==> src/rtl/cpu_pkg.sv <==
// cpu_pkg: ALU control and forward-select codes shared across the CPU pipeline
package cpu_pkg;
  typedef enum logic [1:0] {
    ALU_ADD  = 2'd0,
    ALU_SUB  = 2'd1,
    ALU_XOR  = 2'd2,
    ALU_RSVD = 2'd3
  } alu_ctrl_e;
  typedef enum logic [1:0] {
    FWD_REG     = 2'd0,
    FWD_MEM     = 2'd1,
    FWD_WB      = 2'd2,
    FWD_REG_ALT = 2'd3
  } fwd_sel_e;
  function automatic logic is_legal(input logic [1:0] code);
    return code != ALU_RSVD;
  endfunction
endpackage

==> src/rtl/alu_core.sv <==
// alu_core: combinational add/sub/xor with zero and illegal-code flags
module alu_core
  import cpu_pkg::*;
#(
  parameter int WIDTH = 32
) (
  input  logic [WIDTH-1:0] a,
  input  logic [WIDTH-1:0] b,
  input  logic [1:0]       ctrl,
  output logic [WIDTH-1:0] result,
  output logic             zero,
  output logic             illegal
);
  // reserved code yields zero result and raises illegal
  always_comb begin
    illegal = !is_legal(ctrl);
    result  = ctrl == ALU_ADD ? a + b :
              ctrl == ALU_SUB ? a - b :
              ctrl == ALU_XOR ? a ^ b : '0;
    zero    = result == '0;
  end
endmodule

==> src/rtl/alu_exec_stage.sv <==
// alu_exec_stage: forwarding muxes, ALU and the EX/MEM stage register
module alu_exec_stage
  import cpu_pkg::*;
#(
  parameter int WIDTH = 32
) (
  input  logic             clk,
  input  logic             rst,
  input  logic             in_valid,
  input  logic [1:0]       alu_ctrl,
  input  logic [WIDTH-1:0] src_a,
  input  logic [WIDTH-1:0] src_b,
  input  logic [WIDTH-1:0] imm,
  input  logic             alu_src,
  input  logic [1:0]       fwd_a,
  input  logic [1:0]       fwd_b,
  input  logic [WIDTH-1:0] mem_fwd,
  input  logic [WIDTH-1:0] wb_fwd,
  input  logic             branch,
  input  logic             reg_write,
  input  logic             mem_read,
  input  logic             mem_write,
  input  logic [4:0]       rd,
  input  logic [WIDTH-1:0] pc_plus4,
  input  logic             stall,
  input  logic             flush,
  output logic             out_valid,
  output logic             zero,
  output logic             branch_taken,
  output logic             illegal_op,
  output logic [WIDTH-1:0] result,
  output logic [WIDTH-1:0] store_data,
  output logic [WIDTH-1:0] branch_target,
  output logic [4:0]       rd_out,
  output logic             reg_write_out,
  output logic             mem_read_out,
  output logic             mem_write_out
);
  logic [WIDTH-1:0] op_a, fwd_b_val, op_b, alu_res, target;
  logic             alu_zero, alu_ill, take;
  // operand selection, branch target and branch decision
  always_comb begin
    op_a      = fwd_a == FWD_MEM ? mem_fwd : fwd_a == FWD_WB ? wb_fwd : src_a;
    fwd_b_val = fwd_b == FWD_MEM ? mem_fwd : fwd_b == FWD_WB ? wb_fwd : src_b;
    op_b      = alu_src ? imm : fwd_b_val;
    target    = pc_plus4 + (imm << 2);
    take      = in_valid & branch & alu_zero & ~alu_ill;
  end
  alu_core #(.WIDTH(WIDTH)) u_alu (
    .a      (op_a),
    .b      (op_b),
    .ctrl   (alu_ctrl),
    .result (alu_res),
    .zero   (alu_zero),
    .illegal(alu_ill)
  );
  // stage register: flush squashes control, stall holds, otherwise load (bubble when idle)
  always_ff @(posedge clk or posedge rst) begin
    if (rst) begin
      out_valid     <= 1'b0;
      zero          <= 1'b0;
      branch_taken  <= 1'b0;
      illegal_op    <= 1'b0;
      result        <= '0;
      store_data    <= '0;
      branch_target <= '0;
      rd_out        <= '0;
      reg_write_out <= 1'b0;
      mem_read_out  <= 1'b0;
      mem_write_out <= 1'b0;
    end else if (flush) begin
      out_valid     <= 1'b0;
      branch_taken  <= 1'b0;
      illegal_op    <= 1'b0;
      reg_write_out <= 1'b0;
      mem_read_out  <= 1'b0;
      mem_write_out <= 1'b0;
    end else if (!stall) begin
      out_valid     <= in_valid;
      zero          <= alu_zero;
      branch_taken  <= take;
      illegal_op    <= in_valid & alu_ill;
      result        <= alu_res;
      store_data    <= fwd_b_val;
      branch_target <= target;
      rd_out        <= rd;
      reg_write_out <= in_valid & reg_write;
      mem_read_out  <= in_valid & mem_read;
      mem_write_out <= in_valid & mem_write;
    end
  end
endmodule

==> config.mk <==
export PLATFORM = asap7
export DESIGN_NAME = alu_exec_stage
export DESIGN_NICKNAME = d
export VERILOG_FILES = /design/src/rtl/cpu_pkg.sv /design/src/rtl/alu_core.sv /design/src/rtl/alu_exec_stage.sv
export SDC_FILE = /design/constraint.sdc
export NUM_CORES = 1
export LEC_CHECK = 0
export BUFFER_PORTS_ARGS = -buffer_cell BUFx2_ASAP7_75t_R
export CAP_MARGIN = 20
export CORE_MARGIN = 1
export CORE_UTILIZATION = 50
export CORNER = BC
export CTS_CLUSTER_SIZE = 30
export DETAILED_ROUTE_END_ITERATION = 12
export PLACE_DENSITY = 0.8
export SLEW_MARGIN = 20
export SYNTH_ARGS = -nofsm -noshare
export SYNTH_HDL_FRONTEND = slang
export SYNTH_HIERARCHICAL = 1
export SYNTH_MINIMUM_KEEP_SIZE = 0
export SYNTH_SLANG_ARGS = --single-unit
==> constraint.sdc <==
# times in ps, capacitances in fF
create_clock -name clk -period 980 [get_ports clk]
set_clock_uncertainty 5 [all_clocks]
set_input_delay 196 -clock clk [delete_from_list [all_inputs] [get_ports clk]]
set_output_delay 196 -clock clk [all_outputs]
set_load 0.5 [all_outputs]
==> metrics, run 1 <==
multi-input gate area in the final layout 161.7 µm²; area taken by flip-flops and latches 40.94 µm²; Fill cells 2398; global-route wire length before repair 9589 µm; quantity of gates resized following cts 0; number of synthesis warnings 33; power density normalized to cell area 3424 nW/µm²; min setup slack post-route 261.7 ps; type of the most critical hold path flop to flop; sort of element at the start of the critical path input pin; total count of hold-check failures in the final report 0; vertical die dimension 23.25 µm; horizontal extent of the die 23.25 µm; starting utilization of the core area 50.54%; pre-CTS setup slack 222.2 ps; share of async-settable or async-resettable flops after synthesis 100.0%; P_leak 152.3 nW; Nets 2573; worst rel slew slack 24.73%; post-synthesis instance area 225.9 µm²; cts hold-fix bufs 0; data required time of the critical path 1016 ps; detailed-route DRC error count 0; Post-CTS Repair Setup Buffers 0; clock-pin slew on the worst setup and hold paths 23 ps; critical path arrival 754 ps; critical path fanouts, max 33; fin. max-slew vios 0; pin count of the biggest net entering global routing 72; final standard cell utilization of the core 56.50%; clock tree from TritonCTS done; total negative slack 0 ps; min Tclk post-route 718.3 ps; clock latency reported for the late side of the worst-skew pair 54 ps; count of max-cap constraint violations 0; Std-Cell Rows 78; relative area change from synthesis to final layout 11.79%; Die Outline Area 540.7 µm²; final cycle utilization of the critical path 73.30%; share of cells above drive strength 1 44.18%; final setup violation count 0; CP endpoint kind flop; instance count of the mapped netlist 2030; global-route total usage across every layer 14.02%; final weighted congestion of routability-driven global placement 0.6226; total via count in the routed design 20290; Max Clk Rate 1392 MHz; Clock Tree Root BUFx4; maximum resistive drop on vdd 1.365 mV; number of CTS-inserted buffers 9; status finished, final reports clean; number of flip-flops and latches in the synthesized netlist 108; category of the critical setup timing path input pin to flop; register area share after synthesis 18.13%; sum of net half-perimeters after detailed placement 5303 µm; number of buffers inserted by port buffering 320; placed standard-cell area 250.6 µm²; antenna diode count 0; number of global-route vias before repair 17720; fin area 252.5 µm²; Synth Area per Inst 0.1113 µm²; count of clock tree sinks 108; post-DR wirelength/cell 2.570 µm; Detailed Routing Iterations Pass 1 4; total grt overflow 0; I/O Pins 321; flip-flop cell with the highest count after synthesis DFFASRHQNx1; Slew @ Worst Pin 240.9 ps; number of nets with antenna violations after routing 0; Clock H-tree levels 3; maximum buffer depth of the clock tree 2; standard cell core area 446.9 µm²; final routed wirelength across all metal layers 6473 µm; RSZ-0062 raised after global routing no; Distinct cells, synth 50; starting DRC count in detailed routing 528; vias per inst 8.053
power breakdown:
group / total [mW] / switching [mW] / leakage (nW) / internal, mW
registers: 0.199 / 0.0173 / 12.8 / 0.182
logic: 0.568 / 0.285 / 138 / 0.282
clock network: 0.0979 / 0.0635 / 1.35 / 0.0344
layout make-up:
cell class	count	share of cell area [%]
well taps	156	1.802
clock inverters	5	0.2829
tie cells	108	1.871
inverters	321	5.566
multi-input cells	1482	64.05
clock buffers	11	0.4850
flip-flops and latches	108	16.21
repair buffers	328	9.730
worst max-delay path: stages:
cell and delay [ps]:
BUFx2 37, INVx1 71, OA211x2 62, OR3x1 21, INVx1 7, AO21x1 23
AND2x2 20, FAx1 20, INVx1 14, MAJx2 21, OA21x2 19, AOI21x1 9
OA211x2 24, AOI221x1 15, AND4x1 28, AND5x1 30, AND4x1 26, AND5x1 32
AND2x4 15, AND5x1 25, AO21x1 12
kinds of logic (layout without fill, tap and decap cells):
group	after synthesis	after routing	share of synthesized area, %
buffers and inverters	439	665	10.28
and+or+nand+nor	662	662	26.48
xor gates and xnor gates	123	123	8.786
AOI/OAI and AO/OA	634	634	32.59
other	1	108	0.01937
adders and majority gates	63	63	3.725
DFF	108	108	18.13
flip-flops by register name, summed over array words and instances (netlist names), 5 cells and up:
name           count
branch_target     32
rd_out             5
result            32
store_data        32
cell usage in the layout (no fill, tap or decap), drive strengths merged, types with 42 or more instances in the layout:
cell	count
BUF	339
INV	325
AND2	186
AO21	172
NAND2	147
OA211	141
OR3	130
OA21	116
DFFASRHQN	108
TIEHI	108
XOR2	65
MAJ	61
XNOR2	58
AND3	52
OAI21	50
NOR2	42
OR2	42
through the flow:
| step | cells | total power, mW | hold WS [ps] |
|---|---|---|---|
| finish | 2519 | 0.8646 | 33.68 |
| global route | 2519 | 0.8913 | 34.43 |
| CTS | 2519 | 0.8605 | 33.61 |
| detailed placement | 2503 | 0.7649 | 33.03 |
| global placement | 2501 | 0.7589 | 32.99 |
| floorplan | 2137 | 0.6592 | 31.87 |
path summary, 6_finish.rpt:
path / start / to / slack, ps / depth (start not counted)
min in group asynchronous: rst / branch_target[0] / 172 / 2
min reg2reg: store_data[23] / store_data[23] / 34 / 1
max reg2reg: branch_target[30] / branch_target[30] / 865 / 3
max: fwd_b[1] / branch_taken / 262 / 21
min: store_data[23] / store_data[23] / 34 / 1
max in group asynchronous: rst / store_data[17] / 663 / 3
routing by layer:
metal | global-route usage, % | vias to the layer above | wire length [µm]
M1 | - | 7504 | -
M2 | 32.90 | 10830 | 2249
M3 | 26.91 | 1733 | 2977
M4 | 4.476 | 221 | 962
M5 | 4.367 | 0 | 283
M6 | 0 | 0 | 0
M7 | 0 | - | 0
synthesized netlist by cell type, types with 11 or more instances:
| master | instances | area [µm²] |
|---|---|---|
| AND2x2 | 184 | 16.10 |
| AND3x1 | 52 | 4.549 |
| AND4x1 | 31 | 3.164 |
| AO21x1 | 170 | 14.87 |
| AO221x1 | 16 | 2.333 |
| AO22x1 | 11 | 1.443 |
| AO32x1 | 14 | 1.633 |
| AOI211x1 | 21 | 3.674 |
| AOI21x1 | 30 | 3.499 |
| AOI221x1 | 12 | 2.449 |
| AOI22x1 | 14 | 2.041 |
| BUFx2 | 99 | 7.217 |
| BUFx3 | 11 | 0.9623 |
| DFFASRHQNx1 | 108 | 40.94 |
| INVx1 | 321 | 14.04 |
| MAJx2 | 61 | 8.004 |
| NAND2x1 | 147 | 12.86 |
| NOR2x1 | 42 | 3.674 |
| OA211x2 | 141 | 16.45 |
| OA21x2 | 116 | 11.84 |
| OAI21x1 | 50 | 5.832 |
| OR2x2 | 40 | 3.499 |
| OR3x1 | 129 | 11.28 |
| OR4x1 | 11 | 1.123 |
| XNOR2x2 | 54 | 8.661 |
| XOR2x2 | 61 | 9.783 |
(Power assumes the default switching activity.)
==> inputs of run 2 (changes only) <==
ABC_AREA = 1   (was default)
PLACE_DENSITY = 0.82   (was 0.8)
clock period = 612 ps   (was 980 ps; I/O delays follow)
==> run 2 against run 1 <==
Net effect:
- global-route usage about the same
- sequential share of layout area decreased by 1.1 points
- wire length increased by 2.3%
- die area increased by 4.8%
- cell count increased by 9.5%
- via count decreased by 0.48%
- clock power increased by 100%
- combinational power increased by 74%
- critical endpoint unchanged
- largest cell class unchanged
- largest power group unchanged
==> metrics, run 2 <==
status finished, final reports clean; Synth Area per Inst 0.1080 µm² (-2.9%); number of flip-flops and latches in the synthesized netlist 108 (unchanged); share of async-settable or async-resettable flops after synthesis 100.0% (unchanged); final cycle utilization of the critical path 87.03%; worst rel slew slack 36.61% (+12 points); Critical Path Slowest Stage Cell NOR3x1; critical path fanouts, max 18 (-45%); number of synthesis warnings 33 (unchanged); number of buffers inserted by port buffering 320 (unchanged); pre-CTS setup slack 39.39 ps (-182.8 ps); starting utilization of the core area 50.60% (+0.060 points); pin count of the biggest net entering global routing 70 (-2.8%); non-filler instance count after layout 2759 (+9.5%); Routed M3 length 3228 µm (+8.4%); power density normalized to cell area 5512 nW/µm² (+61%); min Tclk post-route 532.6 ps; fin. max-slew vios 0 (unchanged); horizontal extent of the die 23.81 µm (+2.4%); category of the critical setup timing path input pin to flop; most common cell after layout, fill and taps aside INVx1; clock-pin slew on the worst setup and hold paths 18 ps (-5 ps); clock tree from TritonCTS done; Top Metal Used M6; flip-flop cell with the highest count after synthesis DFFASRHQNx1; P_leak 147.1 nW (-3.4%); RSZ-0062 raised after global routing no; Fill cells 2542 (+6.0%); Regs by FF count branch_target x32, result x32, store_data x32; Slew @ Worst Pin 202.8 ps (-38.01 ps); routed length on M4 874 µm (-9.1%); largest stage delay on the critical path 29 ps (-42 ps); count of clock tree sinks 108 (unchanged); final routed wirelength across all metal layers 6622 µm (+2.3%); post-synthesis instance area 237.8 µm² (+5.3%); cell accounting for the most synthesized area DFFASRHQNx1; total negative slack 0 ps (unchanged); placed standard-cell area 267.4 µm² (+6.7%); vias per inst 7.318 (-9.1%); register area share after synthesis 17.21% (-0.91 points); critical path arrival 570 ps (-184 ps); final weighted congestion of routability-driven global placement 0.6461 (+3.8%); standard cell core area 470.1 µm² (+5.2%); clock latency reported for the late side of the worst-skew pair 47 ps (-7 ps); post-DR wirelength/cell 2.400 µm (-6.6%); Distinct cells, synth 36 (-28%); maximum resistive drop on vdd 2.214 mV (+62%); vertical die dimension 23.81 µm (+2.4%); share of cells above drive strength 1 27.43% (-17 points); Clock H-tree levels 3 (unchanged); Max Clk Rate 1878 MHz; cts hold-fix bufs 0 (unchanged); cell type with the highest occurrence count on the critical path NOR2x1; global-route wire length before repair 10010 µm (+4.4%); leading cell types in the layout, fill and taps excluded INVx1, NOR2x1, BUFx2; data required time of the critical path 650 ps (-366 ps); total grt overflow 0 (unchanged); top cells by area in the synthesized netlist DFFASRHQNx1, NOR2x1, OAI21x1; relative area change from synthesis to final layout 13.84%; final setup violation count 0 (unchanged); CP endpoint kind flop; detailed-route DRC error count 0 (unchanged); Largest delay share family, worst path simple AND/OR/NAND/NOR gates; crit path buf inv count 4 (unchanged); Yosys top cell area share 17.21% (-0.91 points); I/O Pins 321 (unchanged); total count of hold-check failures in the final report 0 (unchanged); sum of net half-perimeters after detailed placement 5797 µm (+9.3%); sort of element at the start of the critical path input pin; Std-Cell Rows 80 (+2.6%); quantity of gates resized following cts 0 (unchanged); antenna diode count 0 (unchanged); maximum buffer depth of the clock tree 2 (unchanged); Clock Tree Root BUFx8; number of global-route vias before repair 19010 (+7.3%); total power of the final layout 1.492 mW (+73%); library cell with the highest instance count after synthesis INVx1; fin area 270.8 µm² (+7.2%); Die Outline Area 566.9 µm² (+4.8%); starting DRC count in detailed routing 351 (-34%); total instance count after detailed placement 2743 (+9.6%); type of the most critical hold path flop to flop; number of CTS-inserted buffers 9 (unchanged); routed length on M2 2127 µm (-5.4%); number of nets with antenna violations after routing 0 (unchanged); min setup slack post-route 79.38 ps (-182.3 ps); total via count in the routed design 20190 (-0.48%); global-route total usage across every layer 14.03% (about the same); Nets 2809 (+9.2%); Detailed Routing Iterations Pass 1 4 (unchanged); most frequent cells after synthesis INVx1, NOR2x1, NAND2x1, AO21x1, OAI21x1; instance count of the mapped netlist 2202 (+8.5%); count of max-cap constraint violations 0 (unchanged); Post-CTS Repair Setup Buffers 0 (unchanged)
run 2: changes by cell type after synthesis, sizes merged, moves of 32 or more:
cell   change
BUF       -47
OA211    -139
NAND2    +147
AND2     -123
AO21      +62
OAI21    +166
NOR2     +309
AND4      -32
OR3      -130
MAJ       -48
AOI21    +132
INV       +50
AND3      -46
run 2: worst paths after layout:
check / start / end / slack, ps / cells past startpoint
worst max-delay path: fwd_b[0] / branch_taken / 79 / 25
worst min-delay path: branch_target[2] / branch_target[2] / 36 / 1
worst max register to register: result[25] / result[25] / 521 / 2
worst min register to register: branch_target[2] / branch_target[2] / 36 / 1
max in group asynchronous: rst / branch_target[31] / 391 / 3
min in group asynchronous: rst / rd_out[2] / 94 / 2
run 2: cells by family after synthesis:
logic type / Yosys count / synth area share (%)
flops: 108 / 17.21
other cells: 1 / 0.01839
fa+ha+maj: 15 / 0.8889
buf+inv: 442 / 9.349
simple gates: 769 / 30.52
compound gates: 743 / 33.61
xor+xnor: 124 / 8.393
run 2: layout make-up:
class | count | area (µm²) | area share [%]
clock buffers | 10 | 1.808 | 0.6677
repair buffers | 345 | 25.75 | 9.510
inverters | 371 | 16.61 | 6.134
tie cells | 108 | 4.724 | 1.745
flip-flops and latches | 108 | 40.94 | 15.12
multi-input cells | 1651 | 174.7 | 64.53
well taps | 160 | 4.666 | 1.723
clock inverters | 6 | 1.531 | 0.5654
run 2: through the flow:
stage | hold WS [ps] | utilization [%]
3_3_place_gp | 35.96 | 56.89
4_1_cts | 36.12 | 57.60
2_1_floorplan | 32.87 | -
6_report | 36.17 | 57.60
5_1_grt | 39.03 | 57.60
3_5_place_dp | 35.96 | 56.89
run 2: where the power goes:
group	internal (mW)	leakage, nW	switching [mW]
registers	0.276	12.2	0.0283
clock network	0.0879	2.21	0.112
logic	0.397	133	0.592
run 2: per-layer routing:
metal | vias to the layer above | track usage (%)
M7 | - | 0
M6 | 0 | 0
M5 | 4 | 5.018
M4 | 306 | 4.579
M3 | 1470 | 29.03
M2 | 10720 | 29.83
M1 | 7690 | -
==> inputs of run 3 (changes only) <==
RECOVER_POWER = 100   (was default)
==> run 3 against run 2 <==
Net effect:
- worst hold slack is essentially flat
- combinational power is essentially flat
- clock-buffer cell count is the same
- highest routed layer unchanged
- flip-flop and latch count is the same
- setup slack lost 29 ps
- critical endpoint unchanged
- clock power is essentially flat
- sequential power is essentially flat
- first-iteration DRC count grew 3.4%
==> metrics, run 3 (synthesis results as in run 2) <==
sort of element at the start of the critical path input pin; Detailed Routing Iterations Pass 1 4 (unchanged); Routed M3 length 3236 µm (+0.25%); Post-CTS Repair Setup Buffers 0 (unchanged); Final Hold Slack 36.18 ps (+0.01420 ps); count of clock tree sinks 108 (unchanged); status finished, final reports clean; critical path fanouts, max 18 (unchanged); cts hold-fix bufs 0 (unchanged); data required time of the critical path 649 ps (about the same); number of cells traversed by the worst register-to-register path 2 (unchanged); routed length on M2 2131 µm (+0.19%); quantity of gates resized following cts 0 (unchanged); most common cell after layout, fill and taps aside INVx1; worst reg-to-reg setup slack 520 ps (about the same); category of the critical setup timing path input pin to flop; vias per inst 7.306 (-0.15%); total negative slack 0 ps (unchanged); antenna diode count 0 (unchanged); hold path startpoint branch_target[2]; Std-Cell Rows 80 (unchanged); leading cell types in the layout, fill and taps excluded INVx1, NOR2x1, BUFx2; Die Outline Area 566.9 µm² (unchanged); starting DRC count in detailed routing 363 (+3.4%); I/O Pins 321 (unchanged); Regs by FF count branch_target x32, result x32, store_data x32; fin. max-slew vios 0 (unchanged); CP endpoint kind flop; maximum buffer depth of the clock tree 2 (unchanged); standard cell core area 470.1 µm² (unchanged); number of global-route vias before repair 19010 (unchanged); count of max-cap constraint violations 0 (unchanged); share of cells above drive strength 1 27.09% (-0.35 points); worst hold path depth 1 (unchanged); sum of net half-perimeters after detailed placement 5797 µm (unchanged); RR Endpoint result[25]; Clock H-tree levels 3 (unchanged); starting utilization of the core area 50.60% (unchanged); type of the most critical hold path flop to flop; routed length on M4 865 µm (-1.0%); number of CTS-inserted buffers 9 (unchanged); final weighted congestion of routability-driven global placement 0.6461 (unchanged); clock-pin slew on the worst setup and hold paths 18 ps (about the same); total count of hold-check failures in the final report 0 (unchanged); total via count in the routed design 20160 (-0.15%); clock latency reported for the late side of the worst-skew pair 46 ps (about the same); final cycle utilization of the critical path 91.80% (+4.8 points); global-route wire length before repair 10010 µm (unchanged); final routed wirelength across all metal layers 6622 µm (unchanged); pin count of the biggest net entering global routing 70 (unchanged); Critical Path Source fwd_b[0]; vertical die dimension 23.81 µm (unchanged); critical path arrival 599 ps (+29 ps); number of buffers inserted by port buffering 320 (unchanged); clock tree from TritonCTS done; total grt overflow 0 (unchanged); global-route total usage across every layer 14.03% (unchanged); Max Clk Rate 1780 MHz (-5.2%); min Tclk post-route 561.8 ps (+29.20 ps); Clock Tree Root BUFx8; relative area change from synthesis to final layout 13.57%; final setup violation count 0 (unchanged); P_leak 146.3 nW (-0.57%); post-DR wirelength/cell 2.400 µm (unchanged); worst rel slew slack 3.635% (-33 points); Nets 2809 (unchanged); number of nets with antenna violations after routing 0 (unchanged); final standard cell utilization of the core 57.46% (-0.14 points); maximum resistive drop on vdd 2.213 mV (about the same); power density normalized to cell area 5518 nW/µm² (+0.10%); start of the worst register-to-register path result[25]; Critical Path Sink branch_taken; RSZ-0062 raised after global routing no; detailed-route DRC error count 0 (unchanged); Slew @ Worst Pin 308.4 ps (+105.5 ps); horizontal extent of the die 23.81 µm (unchanged)
-- run 3: per-stage QoR --
| stage | cells | power (mW) | cell area [µm²] | setup slack, ps |
|---|---|---|---|---|
| final | 2759 | 1.490 | 270.1 | 50.18 |
| after global placement | 2743 | 1.280 | 267.4 | 48.63 |
| after detailed placement | 2743 | 1.291 | 267.4 | 39.39 |
| after floorplan | 2309 | 1.104 | 242.5 | 86.13 |
| after CTS | 2759 | 1.492 | 270.8 | 89.10 |
| after global routing | 2759 | 1.545 | 270.1 | 36.08 |
-- run 3: worst min-delay path by stage --
| stage | to | slack (ps) |
|---|---|---|
| 6_report | branch_target[2] | 36 |
| 5_1_grt | branch_target[2] | 39 |
| 4_1_cts | branch_target[2] | 36 |
| 2_1_floorplan | branch_target[2] | 33 |
| 3_5_place_dp | branch_target[2] | 36 |
| 3_3_place_gp | branch_target[2] | 36 |
-- run 3: area by class of cell --
class / count / area [µm²]
fillers: 2548 / 200.0
multi-input cells: 1651 / 174.4
flip-flops and latches: 108 / 40.94
repair buffers: 345 / 25.49
inverters: 371 / 16.56
tie cells: 108 / 4.724
well taps: 160 / 4.666
clock buffers: 10 / 1.808
clock inverters: 6 / 1.531
-- run 3: report_power, final --
part	switching [mW]	total (mW)	internal [mW]
combinational	0.589	0.986	0.397
sequential	0.0283	0.305	0.276
clock	0.112	0.200	0.0879
total	0.729	1.49	0.761
-- run 3: critical path, cell delays in order --
cell and delay, ps:
BUFx2 28, AND2x2 24, INVx1 8, BUFx2 35, OAI22x1 34, NOR2x1 11, AO21x1 30, XNOR2x2 34
NAND2x1 30, NOR2x2 19, NAND2x2 10, NOR2x1 15, INVx2 10, AOI21x1 12, NOR2x1 11, XOR2x2 21
OAI21x1 10, NOR2x1 15, NAND2x1 15, NOR3x1 14, NAND2x2 14, NOR2x2 10, INVx1 9, NOR2x1 7
AO32x1 24
-- run 3: metal layers --
layer	share of wire (%)	GRT usage, %
M7	0	0
M6	0.060	0
M5	5.8	5.018
M4	13	4.579
M3	49	29.03
M2	32	29.83
